This design was run with a modified .lib file in place of the original IHP SG13G2 PDK's. Gate delays, capacitances and power were changed (see the excerpt below), so these are not the results of the original IHP SG13G2. The PDK's .lef, .gds and wire RC files are unchanged.

### src/rtl/fan_sample_sequencer.sv
// fan_sample_sequencer: clk_en prescaler, ADC req/ack sampling and strobe/config gating for FanCTRL
module fan_sample_sequencer #(
  parameter int ADC_BITWIDTH = 4,
  parameter int PRESCALE     = 10,
  parameter int SAMPLE_DIV   = 16,
  parameter int ACK_TIMEOUT  = 8
) (
  input  logic                    clk_i,
  input  logic                    rstn_i,
  input  logic                    enable_i,
  input  logic                    config_en_i,
  input  logic [ADC_BITWIDTH-1:0] adc_data_i,
  input  logic [ADC_BITWIDTH-1:0] set_value_i,
  input  logic                    adc_ack_i,
  output logic                    adc_req_o,
  output logic                    clk_en_o,
  output logic [ADC_BITWIDTH-1:0] ADC_value_o,
  output logic [ADC_BITWIDTH-1:0] SET_value_o,
  output logic                    dataVaild_STRB_o,
  output logic                    config_en_o,
  output logic                    timeout_o,
  output logic [1:0]              state_o
);
  localparam int PW = $clog2(PRESCALE);
  localparam int SW = $clog2(SAMPLE_DIV);
  localparam int TW = $clog2(ACK_TIMEOUT + 1);
  localparam logic [PW-1:0] P_LAST = PW'(PRESCALE - 1);
  localparam logic [SW-1:0] S_LAST = SW'(SAMPLE_DIV - 1);
  localparam logic [TW-1:0] T_LAST = TW'(ACK_TIMEOUT - 1);
  typedef enum logic [1:0] {IDLE, REQ, STRB, CONFIG} state_t;
  state_t state, state_nx;
  logic [PW-1:0] pcnt;
  logic [SW-1:0] scnt;
  logic [TW-1:0] tcnt;
  logic tick, t_exp;
  assign clk_en_o = pcnt == P_LAST;
  assign tick = clk_en_o && scnt == S_LAST;
  assign t_exp = clk_en_o && tcnt == T_LAST;
  assign adc_req_o = state == REQ;
  assign dataVaild_STRB_o = state == STRB;
  assign config_en_o = state == CONFIG;
  assign state_o = state;
  always_comb begin
    state_nx = state;
    case (state)
      IDLE:    state_nx = config_en_i ? CONFIG : tick ? REQ : IDLE;
      REQ:     state_nx = adc_ack_i ? STRB : t_exp ? IDLE : REQ;
      STRB:    state_nx = clk_en_o ? IDLE : STRB;
      default: state_nx = config_en_i ? CONFIG : IDLE;
    endcase
  end
  always_ff @(posedge clk_i or negedge rstn_i) begin
    if (!rstn_i) begin
      state <= IDLE;
      pcnt <= '0;
      scnt <= '0;
      tcnt <= '0;
      ADC_value_o <= '0;
      SET_value_o <= '0;
      timeout_o <= 1'b0;
    end else if (!enable_i) begin
      state <= IDLE;
      pcnt <= '0;
      scnt <= '0;
      tcnt <= '0;
    end else begin
      state <= state_nx;
      pcnt <= clk_en_o ? '0 : pcnt + 1'b1;
      // leaving config restarts the sample interval from zero
      scnt <= (state == CONFIG && !config_en_i) ? '0 : !clk_en_o ? scnt : scnt == S_LAST ? '0 : scnt + 1'b1;
      tcnt <= state != REQ ? '0 : clk_en_o ? tcnt + 1'b1 : tcnt;
      if (state == REQ && adc_ack_i) begin
        ADC_value_o <= adc_data_i;
        SET_value_o <= set_value_i;
      end
      timeout_o <= (state == IDLE && config_en_i) ? 1'b0 : (state == REQ && !adc_ack_i && t_exp) ? 1'b1 : timeout_o;
    end
  end
endmodule

### config.mk
export PLATFORM = ihp-sg13g2
export DESIGN_NAME = fan_sample_sequencer
export DESIGN_NICKNAME = d
export VERILOG_FILES = /design/src/rtl/fan_sample_sequencer.sv
export SDC_FILE = /design/constraint.sdc
export NUM_CORES = 1
export LEC_CHECK = 0
export BUFFER_PORTS_ARGS = -buffer_cell sg13g2_buf_2
export CORE_MARGIN = 20
export CORE_UTILIZATION = 40
export DETAILED_ROUTE_END_ITERATION = 10
export LIB_FILES = /design/modified/sg13g2_stdcell_typ_1p20V_25C.lib
export PLACE_DENSITY = 0.66
export REMOVE_ABC_BUFFERS = 1
export SLEW_MARGIN = 20
export SYNTH_ARGS = -nofsm -noshare
export SYNTH_HDL_FRONTEND = slang
export SYNTH_SLANG_ARGS = --single-unit
### constraint.sdc
create_clock -name clk_i -period 1.25 [get_ports clk_i]
set_input_delay 0.0625 -clock clk_i [delete_from_list [all_inputs] [get_ports clk_i]]
set_output_delay 0.0625 -clock clk_i [all_outputs]
set_load 0.02 [all_outputs]
### ihp-sg13g2_excerpts/config.mk
# Excerpt of ihp-sg13g2/config.mk
# The design's config.mk overrides what is set with ?=.
export DONT_USE_CELLS += \
sg13g2_lgcp_1 \
sg13g2_sighold \
sg13g2_slgcp_1 \
sg13g2_dfrbp_2
export MIN_ROUTING_LAYER    ?= Metal2
export MAX_ROUTING_LAYER    ?= Metal5
### ihp-sg13g2_excerpts/tech.lef
# Excerpt of ihp-sg13g2/lef/sg13g2_tech.lef
LAYER Metal1
  TYPE ROUTING ;
  DIRECTION HORIZONTAL ;
  PITCH 0.42 ;
  WIDTH 0.16 ;
END Metal1
LAYER Metal2
  TYPE ROUTING ;
  DIRECTION VERTICAL ;
  PITCH 0.48 ;
  WIDTH 0.20 ;
END Metal2
LAYER Metal3
  TYPE ROUTING ;
  DIRECTION HORIZONTAL ;
  PITCH 0.42 ;
  WIDTH 0.20 ;
END Metal3
LAYER Metal4
  TYPE ROUTING ;
  DIRECTION VERTICAL ;
  PITCH 0.48 ;
  WIDTH 0.20 ;
END Metal4
LAYER Metal5
  TYPE ROUTING ;
  DIRECTION HORIZONTAL ;
  PITCH 0.42 ;
  WIDTH 0.20 ;
END Metal5
# Excerpt of ihp-sg13g2/lef/sg13g2_stdcell.lef
SITE CoreSite
  CLASS CORE ;
  SIZE 0.48 BY 3.78 ;
END CoreSite
### ihp-sg13g2_excerpts/setRC.tcl
# Excerpt of ihp-sg13g2/setRC.tcl
# Resistance in kohm and capacitance in pF, per um of wire. Final timing uses extracted values instead.
set_layer_rc -layer Metal2 -resistance 2.53519E-03 -capacitance 1.69121E-04
set_layer_rc -layer Metal3 -resistance 1.54329E-03 -capacitance 1.82832E-04
set_layer_rc -layer Metal4 -resistance 6.31424E-04 -capacitance 1.66454E-04
set_layer_rc -layer Metal5 -resistance 6.84051E-04 -capacitance 8.57431E-05
set_wire_rc -signal -resistance 2.07259E-03 -capacitance 1.73072E-04
set_wire_rc -clock -resistance 2.48603E-03 -capacitance 1.44812E-04
### ihp-sg13g2_excerpts/modified/cells.lib
/* modified .lib: these are not the original PDK's values */
/* Excerpt of the modified library that the flow read. It holds, for a selection of cell families,
   the type with the most instances after synthesis of run 1. It also covers part of the worst setup
   path after synthesis of run 1. Some of that path's arcs have their delay table, with only the
   index points near the path's slews and loads. Of an arc's conditions, only those that set its
   delay on the path are kept. The other tables are samples, cut to their first index points.
   Everything else is left out. */
/* /design/modified/sg13g2_stdcell_typ_1p20V_25C.lib (modified) */
library (sg13g2_stdcell_typ_1p20V_25C) {
  delay_model : table_lookup;
  capacitive_load_unit (1,pf);
  leakage_power_unit : "1pW";
  time_unit : "1ns";
  voltage_unit : "1V";
  nom_voltage : 1.2;
  power_lut_template (POWER_7x7ds1) {
    variable_1 : input_transition_time;
    variable_2 : total_output_net_capacitance;
  }
  lu_table_template (TIMING_DELAY_7x7ds1) {
    variable_1 : input_net_transition;
    variable_2 : total_output_net_capacitance;
  }
  power_lut_template (passive_POWER_7x1ds1) {
    variable_1 : input_transition_time;
  }
  cell (sg13g2_a21oi_1) {
    area : 9.072;
    cell_leakage_power : 103.029;
    pin (Y) {
      direction : "output";
      function : "!((A1*A2)+B1)";
      max_capacitance : 0.3;
      timing () {
        related_pin : "A1";
        timing_sense : negative_unate;
        timing_type : combinational;
        cell_rise (TIMING_DELAY_7x7ds1) {
          index_1 ("0.0186, 0.0966");
          index_2 ("0.001, 0.0234, 0.039");
          values ( \
            "0.050663, 0.192999, 0.290235", \
            "0.0784596, 0.228055, 0.325749" \
          );
        }
      }
    }
    pin (A1) {
      direction : "input";
      capacitance : 0.00277281;
    }
    pin (A2) {
      direction : "input";
      capacitance : 0.00280553;
    }
    pin (B1) {
      direction : "input";
      capacitance : 0.00264803;
    }
  }
  cell (sg13g2_and2_1) {
    area : 9.072;
    cell_leakage_power : 159.628;
    pin (X) {
      direction : "output";
      function : "(A*B)";
      max_capacitance : 0.3;
    }
    pin (A) {
      direction : "input";
      capacitance : 0.00266969;
    }
    pin (B) {
      direction : "input";
      capacitance : 0.00266293;
    }
  }
  cell (sg13g2_and3_1) {
    area : 12.7008;
    pin (X) {
      direction : "output";
      function : "(A*B*C)";
      max_capacitance : 0.3;
      timing () {
        related_pin : "C";
        timing_sense : positive_unate;
        timing_type : combinational;
        cell_rise (TIMING_DELAY_7x7ds1) {
          index_1 ("0.0186, 0.0966, 0.174");
          index_2 ("0.001, 0.0234, 0.039");
          values ( \
            "0.0926694, 0.160492, 0.200187", \
            "0.1188, 0.18721, 0.226817", \
            "0.137501, 0.207223, 0.247057" \
          );
        }
      }
    }
    pin (A) {
      direction : "input";
      capacitance : 0.00266251;
    }
    pin (B) {
      direction : "input";
      capacitance : 0.00264013;
    }
    pin (C) {
      direction : "input";
      capacitance : 0.0026486;
    }
  }
  cell (sg13g2_buf_4) {
    area : 14.5152;
    cell_leakage_power : 387.957;
    pin (X) {
      direction : "output";
      function : "A";
      max_capacitance : 1.2;
      timing () {
        related_pin : "A";
        timing_sense : positive_unate;
        timing_type : combinational;
        cell_fall (TIMING_DELAY_7x7ds1) {
          index_1 ("0.0186, 0.0966");
          index_2 ("0.001, 0.0936");
          values ( \
            "0.0530779, 0.107649", \
            "0.0848683, 0.140297" \
          );
        }
      }
    }
    pin (A) {
      direction : "input";
      capacitance : 0.00299874;
    }
  }
  cell (sg13g2_dfrbpq_1) {
    area : 48.9888;
    cell_leakage_power : 367.572;
    pin (Q) {
      direction : "output";
      function : "IQ";
      max_capacitance : 0.3;
      timing () {
        related_pin : "CLK";
        timing_sense : non_unate;
        timing_type : rising_edge;
        cell_fall (TIMING_DELAY_7x7ds1) {
          index_1 ("0.0186, 0.0966");
          index_2 ("0.001, 0.0234");
          values ( \
            "0.183599, 0.24885", \
            "0.228354, 0.293755" \
          );
        }
      }
    }
    pin (CLK) {
      direction : "input";
      capacitance : 0.00293586;
      internal_power () {
        rise_power (passive_POWER_7x1ds1) {
          index_1 ("0.0186, 0.0966, 0.174");
          values ( \
            "0.00718042, 0.00692933, 0.00694648" \
          );
        }
      }
    }
    pin (D) {
      direction : "input";
      capacitance : 0.0015048;
    }
    pin (RESET_B) {
      direction : "input";
      capacitance : 0.00539186;
    }
    ff (IQ,IQN) {
      clear : "RESET_B'";
      clocked_on : "CLK";
      next_state : "D";
    }
  }
  cell (sg13g2_inv_1) {
    area : 5.4432;
    cell_leakage_power : 69.9336;
    pin (Y) {
      direction : "output";
      function : "!(A)";
      max_capacitance : 0.3;
      timing () {
        related_pin : "A";
        timing_sense : negative_unate;
        timing_type : combinational;
        cell_rise (TIMING_DELAY_7x7ds1) {
          index_1 ("0.0186, 0.0966, 0.174");
          index_2 ("0.001, 0.0234, 0.039");
          values ( \
            "0.0228268, 0.0942356, 0.142232", \
            "0.0442151, 0.141391, 0.1913", \
            "0.0548998, 0.178743, 0.234473" \
          );
        }
      }
    }
    pin (A) {
      direction : "input";
      capacitance : 0.00235131;
    }
  }
  cell (sg13g2_mux2_1) {
    area : 18.144;
    cell_leakage_power : 234.022;
    pin (X) {
      direction : "output";
      function : "(!S*A0)+(S*A1)";
      max_capacitance : 0.3;
      timing () {
        related_pin : "S";
        timing_sense : negative_unate;
        timing_type : combinational;
        when : "(A0 * !A1)";
        cell_fall (TIMING_DELAY_7x7ds1) {
          index_1 ("0.0186, 0.0966");
          index_2 ("0.001, 0.0234");
          values ( \
            "0.127518, 0.188309", \
            "0.158233, 0.218957" \
          );
        }
      }
      internal_power () {
        related_pin : "S";
        rise_power (POWER_7x7ds1) {
          index_1 ("0.0186, 0.0966, 0.174");
          index_2 ("0.001, 0.0234");
          values ( \
            "0.00907677, 0.00945737", \
            "0.00898543, 0.00934673", \
            "0.00895423, 0.00924473" \
          );
        }
      }
    }
    pin (A0) {
      direction : "input";
      capacitance : 0.00289177;
    }
    pin (A1) {
      direction : "input";
      capacitance : 0.00299999;
    }
    pin (S) {
      direction : "input";
      capacitance : 0.00525232;
    }
  }
  cell (sg13g2_nand3_1) {
    area : 9.072;
    cell_leakage_power : 112.468;
    pin (Y) {
      direction : "output";
      function : "!(A*B*C)";
      max_capacitance : 0.3;
      timing () {
        related_pin : "A";
        timing_sense : negative_unate;
        timing_type : combinational;
        cell_rise (TIMING_DELAY_7x7ds1) {
          index_1 ("0.0186, 0.0966, 0.174");
          index_2 ("0.001, 0.0234");
          values ( \
            "0.02485, 0.0867056", \
            "0.0478154, 0.128397", \
            "0.0592112, 0.161527" \
          );
        }
      }
    }
    pin (A) {
      direction : "input";
      capacitance : 0.00287977;
    }
    pin (B) {
      direction : "input";
      capacitance : 0.00300949;
    }
    pin (C) {
      direction : "input";
      capacitance : 0.00297917;
    }
  }
  cell (sg13g2_nor2_1) {
    area : 7.2576;
    cell_leakage_power : 82.9235;
    pin (Y) {
      direction : "output";
      function : "!(A+B)";
      max_capacitance : 0.3;
      internal_power () {
        related_pin : "B";
        rise_power (POWER_7x7ds1) {
          index_1 ("0.0186, 0.0966, 0.174");
          index_2 ("0.001, 0.0234");
          values ( \
            "0.00188939, 0.00224278", \
            "0.00181883, 0.00202853", \
            "0.00194916, 0.00200982" \
          );
        }
      }
    }
    pin (A) {
      direction : "input";
      capacitance : 0.00340556;
    }
    pin (B) {
      direction : "input";
      capacitance : 0.00326935;
    }
  }
  cell (sg13g2_nor2b_1) {
    area : 9.072;
    pin (Y) {
      direction : "output";
      function : "!(A+!B_N)";
      max_capacitance : 0.3;
      timing () {
        related_pin : "A";
        timing_sense : negative_unate;
        timing_type : combinational;
        cell_rise (TIMING_DELAY_7x7ds1) {
          index_1 ("0.0186, 0.0966, 0.174");
          index_2 ("0.001, 0.0234, 0.039");
          values ( \
            "0.0257851, 0.122704, 0.188527", \
            "0.0425255, 0.148453, 0.214359", \
            "0.0515499, 0.172865, 0.239812" \
          );
        }
      }
    }
    pin (A) {
      direction : "input";
      capacitance : 0.0032743;
    }
    pin (B_N) {
      direction : "input";
      capacitance : 0.00253784;
    }
  }
  cell (sg13g2_o21ai_1) {
    area : 9.072;
    cell_leakage_power : 107.644;
    pin (Y) {
      direction : "output";
      function : "!((A1+A2)*B1)";
      max_capacitance : 0.3;
      timing () {
        related_pin : "A1";
        timing_sense : negative_unate;
        timing_type : combinational;
        cell_rise (TIMING_DELAY_7x7ds1) {
          index_1 ("0.0186, 0.0966");
          index_2 ("0.001, 0.0234, 0.039");
          values ( \
            "0.0795414, 0.266116, 0.393871", \
            "0.113464, 0.304678, 0.43277" \
          );
        }
      }
    }
    pin (A1) {
      direction : "input";
      capacitance : 0.00273096;
    }
    pin (A2) {
      direction : "input";
      capacitance : 0.00270589;
    }
    pin (B1) {
      direction : "input";
      capacitance : 0.0025998;
    }
  }
  cell (sg13g2_or3_1) {
    area : 12.7008;
    cell_leakage_power : 74.373;
    pin (X) {
      direction : "output";
      function : "(A+B+C)";
      max_capacitance : 0.3;
      timing () {
        related_pin : "A";
        timing_sense : positive_unate;
        timing_type : combinational;
        cell_rise (TIMING_DELAY_7x7ds1) {
          index_1 ("0.0186, 0.0966, 0.174");
          index_2 ("0.001, 0.0234, 0.039");
          values ( \
            "0.045835, 0.0938599, 0.124894", \
            "0.0748638, 0.123169, 0.154174", \
            "0.0945997, 0.14368, 0.174659" \
          );
        }
      }
    }
    pin (A) {
      direction : "input";
      capacitance : 0.00282771;
    }
    pin (B) {
      direction : "input";
      capacitance : 0.00275512;
    }
    pin (C) {
      direction : "input";
      capacitance : 0.00261936;
    }
  }
  cell (sg13g2_xnor2_1) {
    area : 14.5152;
    cell_leakage_power : 171.395;
    pin (Y) {
      direction : "output";
      function : "!(A^B)";
      max_capacitance : 0.3;
      timing () {
        related_pin : "A";
        timing_sense : non_unate;
        timing_type : combinational;
        cell_rise (TIMING_DELAY_7x7ds1) {
          index_1 ("0.0186, 0.0966");
          index_2 ("0.001, 0.0234, 0.039");
          values ( \
            "0.0429729, 0.147268, 0.218314", \
            "0.0647309, 0.172681, 0.244014" \
          );
        }
      }
    }
    pin (A) {
      direction : "input";
      capacitance : 0.00584666;
    }
    pin (B) {
      direction : "input";
      capacitance : 0.00529184;
    }
  }
}
# results with the modified .lib
---- Word-level counts from Yosys, hierarchy flattened ----
Cells that the tools add are included.
operators by class
  $add $sub $neg .......................... 3
  eq/ne operators ......................... 9
  muxes and demuxes ....................... 19
  reduce and logical (&&, ||, !) cells .... 13
operators with widths
  operator                                                                  count
  4-bit 2-to-1 mux                                                          9
  4-bit by 1-bit adder with 4-bit output (second input constant)            3
  2-bit 2-to-1 mux                                                          5
  4-bit == test (second input constant)                                     2
  1-bit logical AND                                                         7
  3-bit by 1-bit inequality test with 1-bit output (second input constant)  2
  2-bit case mux with 3 select lines                                        1
  2-bit == test (second input constant)                                     2
  4-bit by 3-bit == test with 1-bit output (second input constant)          1
  1-bit 2-to-1 mux                                                          4
  2-bit AND reduction                                                       2
  2-bit by 1-bit == test with 1-bit output (second input constant)          1
  1-bit zero test                                                           2
  2-bit zero test                                                           1
  2-bit by 1-bit inequality test with 1-bit output (second input constant)  1
  2-bit nonzero test                                                        1
word-level totals
  register bits after elaboration ......... 23
  bits of input ports ..................... 13
  output and inout bits ................... 15

---- Longest topological paths before layout ----
Gate-level depths: netlist of run 1.
  word-level depth ........................ 6
  depth in mapped cells ................... 5
  depth with buffers taken out ............ 4

---- Least setup slack after synthesis of run 1 ----
Ideal clock, no wire load.
  path kind ............................... reg-to-reg
  from .................................... register state[1], in the netlist state_o[1]
  to ...................................... register ADC_value_o[0]
  setup time .............................. 0.144 ns
  arrival time ............................ 0.767 ns
  data required time ...................... 1.106 ns
  slack ................................... 0.338 ns
  cell stages (with the launch flop) ...... 6
  cell sequence ........................... dfrbpq_1 -> buf_4 -> nor2b_1 -> and3_1 -> buf_4 -> mux2_1
on the way
  longest elaborated chain between the ends .. 3
ends and longest elaborated chain
  what                                      line  source
  start: declaration                        31    state_t state, state_nx;
  start signal: assignment                  67    state <= state_nx;
  2-bit by 1-bit == test with 1-bit output  72    if (state == REQ && adc_ack_i) begin
  1-bit logical AND                         72
  2-bit AND reduction (no source line)      --
  end signal: assignment                    73    ADC_value_o <= adc_data_i;
  end: declaration                          17    output logic [ADC_BITWIDTH-1:0] ADC_value_o,
Every way passes these cells.
A chain may end at the register's enable or synchronous reset.

---- Final worst setup path of run 1 ----
  from .................................... register state[1], in the netlist state_o[1]
  to ...................................... register SET_value_o[1]
on the way
  longest elaborated chain between the ends .. 3
ends and longest elaborated chain
  what                                      line  source
  2-bit by 1-bit == test with 1-bit output  72
  1-bit logical AND                         72
  2-bit AND reduction (no source line)      --
  end signal: assignment                    74    SET_value_o <= set_value_i;
  end: declaration                          18    output logic [ADC_BITWIDTH-1:0] SET_value_o,
Every way passes these cells.

---- Use of the excerpt's cells after synthesis of run 1 ----
instances and area
  cell type                      count  total area (µm²)
  dfrbpq_1                       23     1,126.7
  nor2_1                         11     79.8
  mux2_1                         9      163.3
  o21ai_1                        8      72.6
  xnor2_1                        5      72.6
  nand3_1                        5      45.4
  inv_1                          5      27.2
  and2_1                         3      27.2
  nor2b_1                        3      27.2
  buf_4                          2      29.0
  or3_1                          2      25.4
  a21oi_1                        2      18.1
  and3_1                         1      12.7
  types not in the excerpt (10)  21     243.1
  all cells                      100    1,970.4

---- Worst setup path after synthesis of run 1, arc by arc ----
Ideal clock, no wire load.
start of the path
  path kind ............................... reg-to-reg
  clock arrival at the launching flip-flop .. 0.0000 ns
arc by arc
  cell type  arc       edge in and out  input transition (ns)  fanout  load (pF)  arc delay (ns)  arrival at the output (ns)
  dfrbpq_1   CLK to Q  rise to fall     0.0000                 2       0.0229     0.2366          0.2366
  buf_4      A to X    fall to fall     0.0918                 7       0.0224     0.0958          0.3324
  nor2b_1    A to Y    fall to rise     0.0291                 4       0.0120     0.0763          0.4087
  and3_1     C to X    rise to rise     0.0858                 1       0.0031     0.1217          0.5303
  buf_4      A to X    rise to rise     0.0336                 8       0.0424     0.0959          0.6262
  mux2_1     S to X    rise to fall     0.0500                 1       0.0015     0.1413          0.7675
end of the path
  arrival time ............................ 0.7675 ns
  data required time ...................... 1.1056 ns
  slack ................................... 0.3381 ns

# results with the modified .lib
==> metrics.txt, run 1 <==
status completed; CTS tree done; measured slew at the worst slew-check pin 252 ps; pre-CTS WS 236 ps; Setup Skew 3.71 ps; Crit path required time 1270 ps; DRC Markers 0; TritonRoute pass-1 iters 4; worst vdd ir 3040 uV; static leakage 108 nW; count of max-cap constraint violations 0; CORE AREA 4470 sq um; Sw Ratio 23.4%; final setup margin 233 ps; port bufs 27; final layout net count 147; Hold Path Class in -> reg; Placer Congestion 0.510; main combinational cell family by area after synthesis simple AND/OR/NAND/NOR gates; Reg clk slew, reported paths 40 ps; CTS root buf buf_4; Avg Inst Size Synth 19.7 sq um; die height 110 um; share of layout cells above drive strength 1 26.3%; period utilization 81.4%; Initial DRC Count 62; power per cell area 615 nW/um^2; tap cell count 0; Fillers 272; number of global-route vias before repair 822; Setup crit end kind register; XOR/XNOR Fraction of Synth Area 6.63%; Skew-Pair Late Insertion Delay 160 ps; n_diodes 0; Ports 28; Routed Wire Length 3300 um; yosys warns 1; sequential-to-total area share from yosys stat 57.2%; Achievable Freq 0.983 GHz; Fin. Hold Viols 0; pins over their fanout limit 0; Critical Setup Path Class reg -> reg; post-synthesis to final-layout area growth 15.3%; Final setup viols 0; synthesized flop and latch total 23; largest net degree at the start of global routing 9; Initial Utilization 44.1%; Clock Power Share 25.7%; Post-CTS Setup Bufs 0; Yosys cell types 23; first-pass GRT wire length 5180 um; Clock Sinks 23; area share of and/or/nand/nor cells after synthesis 18.7%; Total GRT Usage 3.99%; number of CTS-inserted buffers 5; register area 1130 sq um; initial antenna violation count 0; area of the multi-input gates 764 sq um; Seq pwr share 55.3%; cell count after synthesis 100; slew margin rel. 90.0%; crit path DAT 1040 ps; Crit Path Max Fanout 8; CP startpoint kind register; Mapped Area 1970 sq um; antenna-violating nets left 0; Setup TNS 0 ps; Final min period 1020 ps; post_cts resized 0; DR vias 812; drt wl/cell 24.8 um; Die X-Extent 110 um; H-tree levels 2; compound-gate portion of the synthesized area 5.15%; RSZ-0062 raised after global routing false; Final Max Slew Viols 0; DR vias/cell 6.11; grt total ovfl 0; FP Rows 17; Net Sw Power 327 uW; mux contribution to synthesized area 8.29%; clock tree buffer depth 2; DIE AREA 12100 sq um; Combinational Power Share 18.9%; Int Power 1.07 mW; HPWL Detailed 2650 um; CTS Hold Bufs 0; Design Power 1.40 mW
==> sequential cells by signal, summed over array words and instances, names as in the netlist <==
| register | flops |
|---|---|
| state_o | 2 |
| ADC_value_o | 4 |
| tcnt | 4 |
| scnt | 4 |
| SET_value_o | 4 |
| pcnt | 4 |
| timeout_o | 1 |
==> per-layer routing <==
layer	routed length, um	part of all wire (%)	global-route usage, %
Metal2	1680	51	10.2
Metal3	1580	48	6.27
Metal4	46	1.4	0
Metal5	0	0	0
==> synth_stat cells, drive strengths merged <==
cell,instances,area (sq um)
and4,2,29.0
and3,1,12.7
buf,3,52.6
nor2,11,79.8
xnor2,5,72.6
inv,5,27.2
a21oi,2,18.1
xor2,4,58.1
mux2,9,163
nor2b,5,52.6
or2,1,9.07
dfrbpq,23,1130
nand3,5,45.4
a22oi,1,10.8
nor3,1,9.07
and2,3,27.2
nand4,3,32.7
or3,2,25.4
o21ai,8,72.6
nand2,5,36.3
nand2b,1,9.07
==> critical path, cell delays in order, from the launching register on <==
cell and delay [ps]:
dfrbpq_1 300, nor2b_1 120, and3_1 270, mux2_1 190
==> metrics by stage <==
step	instances	hold WS, ps	cell area [sq um]	utilization, %
floorplan	97	164	1920	-
global placement	127	251	2180	48.8
detailed placement	127	251	2180	48.8
CTS	133	80.7	2270	50.8
global route	133	72.9	2270	50.8
finish	133	85.1	2270	50.8
==> layout by cell type (no fill, tap or decap), drive strengths merged <==
cell	instances
nand2b	1
a22oi	1
nor2	11
and2	3
dfrbpq	23
or3	2
xnor2	5
mux2	9
and3	1
a21oi	2
o21ai	8
or2	1
nand4	3
inv	5
nand2	5
xor2	4
nor2b	5
and4	2
nor3	1
buf	36
nand3	5
==> logic make-up after synthesis <==
| logic type | count (synthesis) |
|---|---|
| flops | 23 |
| buf+inv | 8 |
| compound gates | 11 |
| mux | 9 |
| simple gates | 40 |
| xor+xnor | 9 |
==> power groups by stage <==
| stage | combinational [mW] | sequential, mW | clock, mW |
|---|---|---|---|
| floorplan | 0.0824 | 0.831 | 0 |
| CTS | 0.269 | 0.774 | 0.370 |
| finish | 0.265 | 0.773 | 0.359 |
| detailed placement | 0.267 | 0.781 | 0 |
| global route | 0.284 | 0.780 | 0.400 |
| global placement | 0.269 | 0.778 | 0 |
==> worst paths after layout <==
check | cells after the start | from | slack, ps | end
worst max-delay path | 3 | state_o[1] | 230 | SET_value_o[1]
worst min-delay path | 2 | adc_data_i[0] | 90 | ADC_value_o[0]
worst max register to register | 3 | state_o[1] | 230 | SET_value_o[1]
worst min register to register | 1 | SET_value_o[2] | 350 | SET_value_o[2]
max in group asynchronous | 2 | rstn_i | 850 | scnt[3]
min in group asynchronous | 1 | rstn_i | 130 | pcnt[1]
==> cell type report <==
| type | count | area share [%] |
|---|---|---|
| clock buffer | 6 | 3.83 |
| inverter | 5 | 1.20 |
| multi-input combinational | 69 | 33.6 |
| sequential | 23 | 49.6 |
| timing repair buffer | 30 | 11.7 |
(Power assumes the default switching activity.)
==> run 2, diff against run 1 <==
PLACE_DENSITY = 0.69   (was 0.66)
clock period = 0.85 ns   (was 1.25 ns; I/O delays follow)
# results with the modified .lib
==> run 2 against run 1 <==
  * Cell count rose by 19%
  * Power grew 50%
  * Via count is 15% higher
  * Sequential share of layout area is 4.3 points lower
  * Sequential power is 45% higher
  * First-iteration DRC count shrank 39%
  * Fmax increased by 21%
  * Critical endpoint is now tcnt[3]
  * Largest power group unchanged
==> metrics.txt, run 2 (synthesis results as in run 1) <==
status completed; Fillers 250; static leakage 104 nW; Skew-Pair Late Insertion Delay 160 ps; crit path DAT 850 ps; number of CTS-inserted buffers 5; post-synthesis to final-layout area growth 26.3%; slew margin rel. 92.3%; Setup crit end kind register; first-pass GRT wire length 5840 um; CTS root buf buf_4; Ports 28; CP startpoint kind register; measured slew at the worst slew-check pin 193 ps; Area after DPL 2310 sq um; worst vdd ir 7480 uV; clock tree buffer depth 2; H-tree levels 2; initial antenna violation count 0; die height 110 um; antenna-violating nets left 0; Worst Setup SP pcnt[0]; final layout net count 172; RSZ-0062 raised after global routing true; final cell count without fillers 158; hold path depth 2; FF-to-FF End tcnt[3]; Total GRT Usage 4.39%; most frequent cells in the layout buf_2, dfrbpq_1, buf_1; FP Rows 17; Initial DRC Count 38; port bufs 27; R2R cell count 4; CTS tree done; CORE AREA 4470 sq um; Final min period 839 ps; Setup Skew 5.06 ps; share of layout cells above drive strength 1 27.2%; DP Cell Count 144; number of global-route vias before repair 919; drt wl/cell 23.7 um; Reg clk slew, reported paths 40 ps; Crit path required time 860 ps; Hold Path Class in -> reg; Die X-Extent 110 um; n_diodes 0; Achievable Freq 1.19 GHz; R2R Setup Slk 10 ps; DIE AREA 12100 sq um; Final setup viols 0; HPWL Detailed 2880 um; Critical Setup Path Class reg -> reg; Routed Wire Length 3750 um; Clock Sinks 23; CTS Hold Bufs 0; Setup crit end tcnt[3]; Crit Path Max Fanout 6; TritonRoute pass-1 iters 4; Finished Cell Area 2490 sq um; Placer Congestion 0.508; grt total ovfl 0; DRC Markers 0; largest net degree at the start of global routing 8; period utilization 98.7%; Fin. Hold Viols 0; power per cell area 842 nW/um^2; most common cell after layout, fill and taps aside buf_2; worst reg2reg startpoint pcnt[0]; Final Max Slew Viols 0; DR vias 936; pins over their fanout limit 0; count of max-cap constraint violations 0; Initial Utilization 44.1%; Design Power 2.10 mW; tap cell count 0; DR vias/cell 5.92
## run 2: changes by cell type in the layout (fill, tap and decap cells not counted)
cell | previous run | this run
buf_2 | 27 | 31
buf_1 | 3 | 22
buf_8 | 0 | 1
nand2_1 | 5 | 4
inv_2 | 0 | 1
buf_4 | 6 | 7
inv_1 | 5 | 4
nand2_2 | 0 | 1
## run 2: critical path, cell delays in order (launching register included)
cell      delay [ps]
dfrbpq_1         220
nor2b_2          110
nand4_1          140
o21ai_1          140
a21oi_1           80
## run 2: worst min-delay path by stage
| stage | start | to | slack, ps |
|---|---|---|---|
| 2_1_floorplan | enable_i | state_o[1] | 140 |
| 3_3_place_gp | adc_data_i[0] | ADC_value_o[0] | 230 |
| 3_5_place_dp | set_value_i[3] | SET_value_o[3] | 230 |
| 4_1_cts | set_value_i[3] | SET_value_o[3] | 60 |
| 5_1_grt | set_value_i[3] | SET_value_o[3] | 60 |
| 6_report | set_value_i[3] | SET_value_o[3] | 70 |
## run 2: layout make-up
class | count | area [sq um] | share of cell area [%]
Sequential cell | 23 | 1130 | 45.3
Timing Repair Buffer | 55 | 479 | 19.2
Clock buffer | 6 | 87.1 | 3.50
Inverter | 5 | 29.0 | 1.17
Multi-Input combinational cell | 69 | 767 | 30.8
## run 2: timing repair
item                       in CTS  in global routing
gates resized for setup         2                  6
pin swaps                       1                  9
setup buffers                   0                  9
setup endpoints to repair       3                 10
## run 2: power breakdown
group / switching, mW / total (mW) / internal (mW)
registers: 0.0414 / 1.12 / 1.08
logic: 0.226 / 0.440 / 0.214
clock network: 0.233 / 0.533 / 0.301
## run 2: metrics by stage
step	setup TNS [ps]	utilization, %	hold slack [ps]	setup slack, ps
floorplan	-962	-	144	-104
global placement	0	51.7	231	27.0
detailed placement	0	51.7	230	8.74
CTS	0	53.7	60.6	0.231
global route	-275	55.7	59.0	-61.9
finish	0	55.7	68.0	11.3
## run 2: metal layers
metal / wire, um / up-vias / global-route usage [%] / part of all wire (%)
Metal1: - / 473 / - / -
Metal3: 1800 / 18 / 6.91 / 48
Metal4: 57 / 0 / 0 / 1.5
Metal2: 1900 / 445 / 11.2 / 51
Metal5: 0 / - / 0 / 0
==> run 3, diff against run 2 <==
ABC_AREA = 1   (was unset)
SETUP_SLACK_MARGIN = 0.02   (was unset)
# results with the modified .lib
==> run 3 against run 2 <==
  * Worst setup slack improved by 14 ps
  * Via count is 6.5% higher
  * Non-clock buffer count decreased by 7
  * Clock skew about the same
  * Sequential share of layout area shrank 0.54 points
  * Combinational power increased by 28%
  * Design area increased by 2.2%
  * Power is 10% higher
  * Sequential cell count did not move
  * Critical endpoint is now tcnt[1]
==> metrics.txt, run 3 <==
Area after DPL 2290 sq um; Critical Setup Path Class reg -> reg; Mapped Area 1990 sq um; pins over their fanout limit 0; number of CTS-inserted buffers 5; final setup margin 25.3 ps; Initial Utilization 44.2%; number of global-route vias before repair 1031; Metal2 WL 1970 um; CP startpoint kind register; Setup crit end kind register; Finished Cell Area 2540 sq um; cell count after synthesis 129; DR vias/cell 5.51; period utilization 97.0%; die height 111 um; port bufs 27; yosys warns 1; share of the synthesized area in the top cell type 56.6%; Metal4 WL post-DR 97 um; initial antenna violation count 0; Skew-Pair Late Insertion Delay 160 ps; worst vdd ir 7480 uV; TritonRoute pass-1 iters 4; ys flop type dfrbpq_1; H-tree levels 2; post-synth top area cell dfrbpq_1; Crit Path Max Fanout 4; pre-CTS WS -11.3 ps; Setup Skew 4.66 ps; slew margin rel. 91.9%; first-pass GRT wire length 6260 um; Setup TNS 0 ps; Ports 28; crit path DAT 830 ps; sequential-to-total area share from yosys stat 56.6%; n_diodes 0; grt total ovfl 0; count of max-cap constraint violations 0; Hold Path Class in -> reg; crit-path max cell delay 260 ps; Initial DRC Count 71; Die X-Extent 111 um; clock tree buffer depth 2; CORE AREA 4500 sq um; largest net degree at the start of global routing 9; final layout net count 195; Avg Inst Size Synth 15.4 sq um; antenna-violating nets left 0; Final Max Slew Viols 0; Routed Wire Length 3980 um; Placer Congestion 0.527; Synth area leaders dfrbpq_1, nor2_1, nor3_1, inv_1, nand2_1; HPWL Detailed 3000 um; post-synthesis to final-layout area growth 27.7%; DR vias 997; slowest library cell on the worst path dfrbpq_2; power per cell area 910 nW/um^2; routed wl Metal3 1910 um; FP Rows 17; Achievable Freq 1.21 GHz; Crit path required time 850 ps; drt wl/cell 22.0 um; static leakage 103 nW; Clock Sinks 23; Yosys cell types 17; Fin. Hold Viols 0; measured slew at the worst slew-check pin 203 ps; most frequent cells in the layout nor2_1, buf_2, dfrbpq_1; crit-path cells nor2b_1 > nand2_2 > buf_4 > nor2b_2 > nor2_1 > nor3_1; most common cell in the synthesized netlist nor2_1; synthesized flop and latch total 23; Reg clk slew, reported paths 40 ps; Final setup viols 0; status completed; DIE AREA 12200 sq um; DRC Markers 0; Final min period 825 ps; RSZ-0062 raised after global routing true; Total GRT Usage 4.63%; share of layout cells above drive strength 1 34.8%; CTS root buf buf_4; most common library cells after synthesis nor2_1, dfrbpq_1, inv_1; CTS tree done; tap cell count 0
run 3: changes by cell type after synthesis, sizes merged, moves of 4 or more:
| cell | change |
|---|---|
| a21oi | +6 |
| nor3 | +11 |
| mux2 | -9 |
| nand2 | +7 |
| o21ai | -8 |
| nor2 | +24 |
| xor2 | -4 |
| inv | +15 |
run 3: area by class of cell:
class / count / area (sq um)
Timing Repair Buffer: 48 / 446
Fill cell: 251 / 1960
Inverter: 20 / 125
Multi-Input combinational cell: 84 / 748
Sequential cell: 23 / 1140
Clock buffer: 6 / 87.1
run 3: repair_timing:
item / 4_1_cts / 5_1_grt
pin swaps: 2 / 1
setup buffers: 4 / 6
hold buffers: 0 / 0
setup endpoints to repair: 7 / 19
resized for setup: 5 / 18
run 3: kinds of logic (layout without fill, tap and decap cells):
group / after synthesis / count (layout) / share of synthesized area, %
AND/OR/NAND/NOR: 74 / 74 / 30.7
flip-flops: 23 / 23 / 56.6
buffers and inverters: 22 / 74 / 7.38
AO/OA/AOI/OAI: 8 / 8 / 3.92
XOR/XNOR: 2 / 2 / 1.46
run 3: worst max-delay path, delay by kind of cell, from the launching register on:
kind                   cells  cell delay (ps)
DFF                        1              260
and+or+nand+nor            5              330
buffers and inverters      1               80
run 3: worst paths after layout:
| check | from | end | slack (ps) | cells after the start |
|---|---|---|---|---|
| max in group asynchronous | rstn_i | scnt[2] | 500 | 2 |
| worst min register to register | ADC_value_o[2] | ADC_value_o[2] | 330 | 2 |
| worst max register to register | pcnt[3] | tcnt[1] | 30 | 6 |
| min in group asynchronous | rstn_i | ADC_value_o[0] | 80 | 1 |
| worst max-delay path | pcnt[3] | tcnt[1] | 30 | 6 |
| worst min-delay path | adc_data_i[2] | ADC_value_o[2] | 50 | 3 |
run 3: per-layer routing:
| layer | global-route usage, % | share of wire, % |
|---|---|---|
| Metal5 | 0 | 0 |
| Metal4 | 0.0391 | 2.4 |
| Metal3 | 7.91 | 48 |
| Metal2 | 10.9 | 50 |
run 3: report_power, final:
group,switching (mW),internal [mW],total [mW]
Combinational,0.322,0.240,0.562
Clock,0.237,0.301,0.538
Sequential,0.0784,1.14,1.22
run 3: per-stage QoR:
| stage | total power, mW | hold slack (ps) | util [%] | std cells |
|---|---|---|---|---|
| 6_report | 2.32 | 52.3 | 56.5 | 181 |
| 5_1_grt | 2.43 | 56.7 | 56.5 | 181 |
| 4_1_cts | 2.31 | 48.6 | 53.7 | 175 |
| 3_5_place_dp | 1.78 | 215 | 50.8 | 165 |
| 3_3_place_gp | 1.76 | 210 | 50.8 | 165 |
| 2_1_floorplan | 1.48 | 154 | - | 127 |
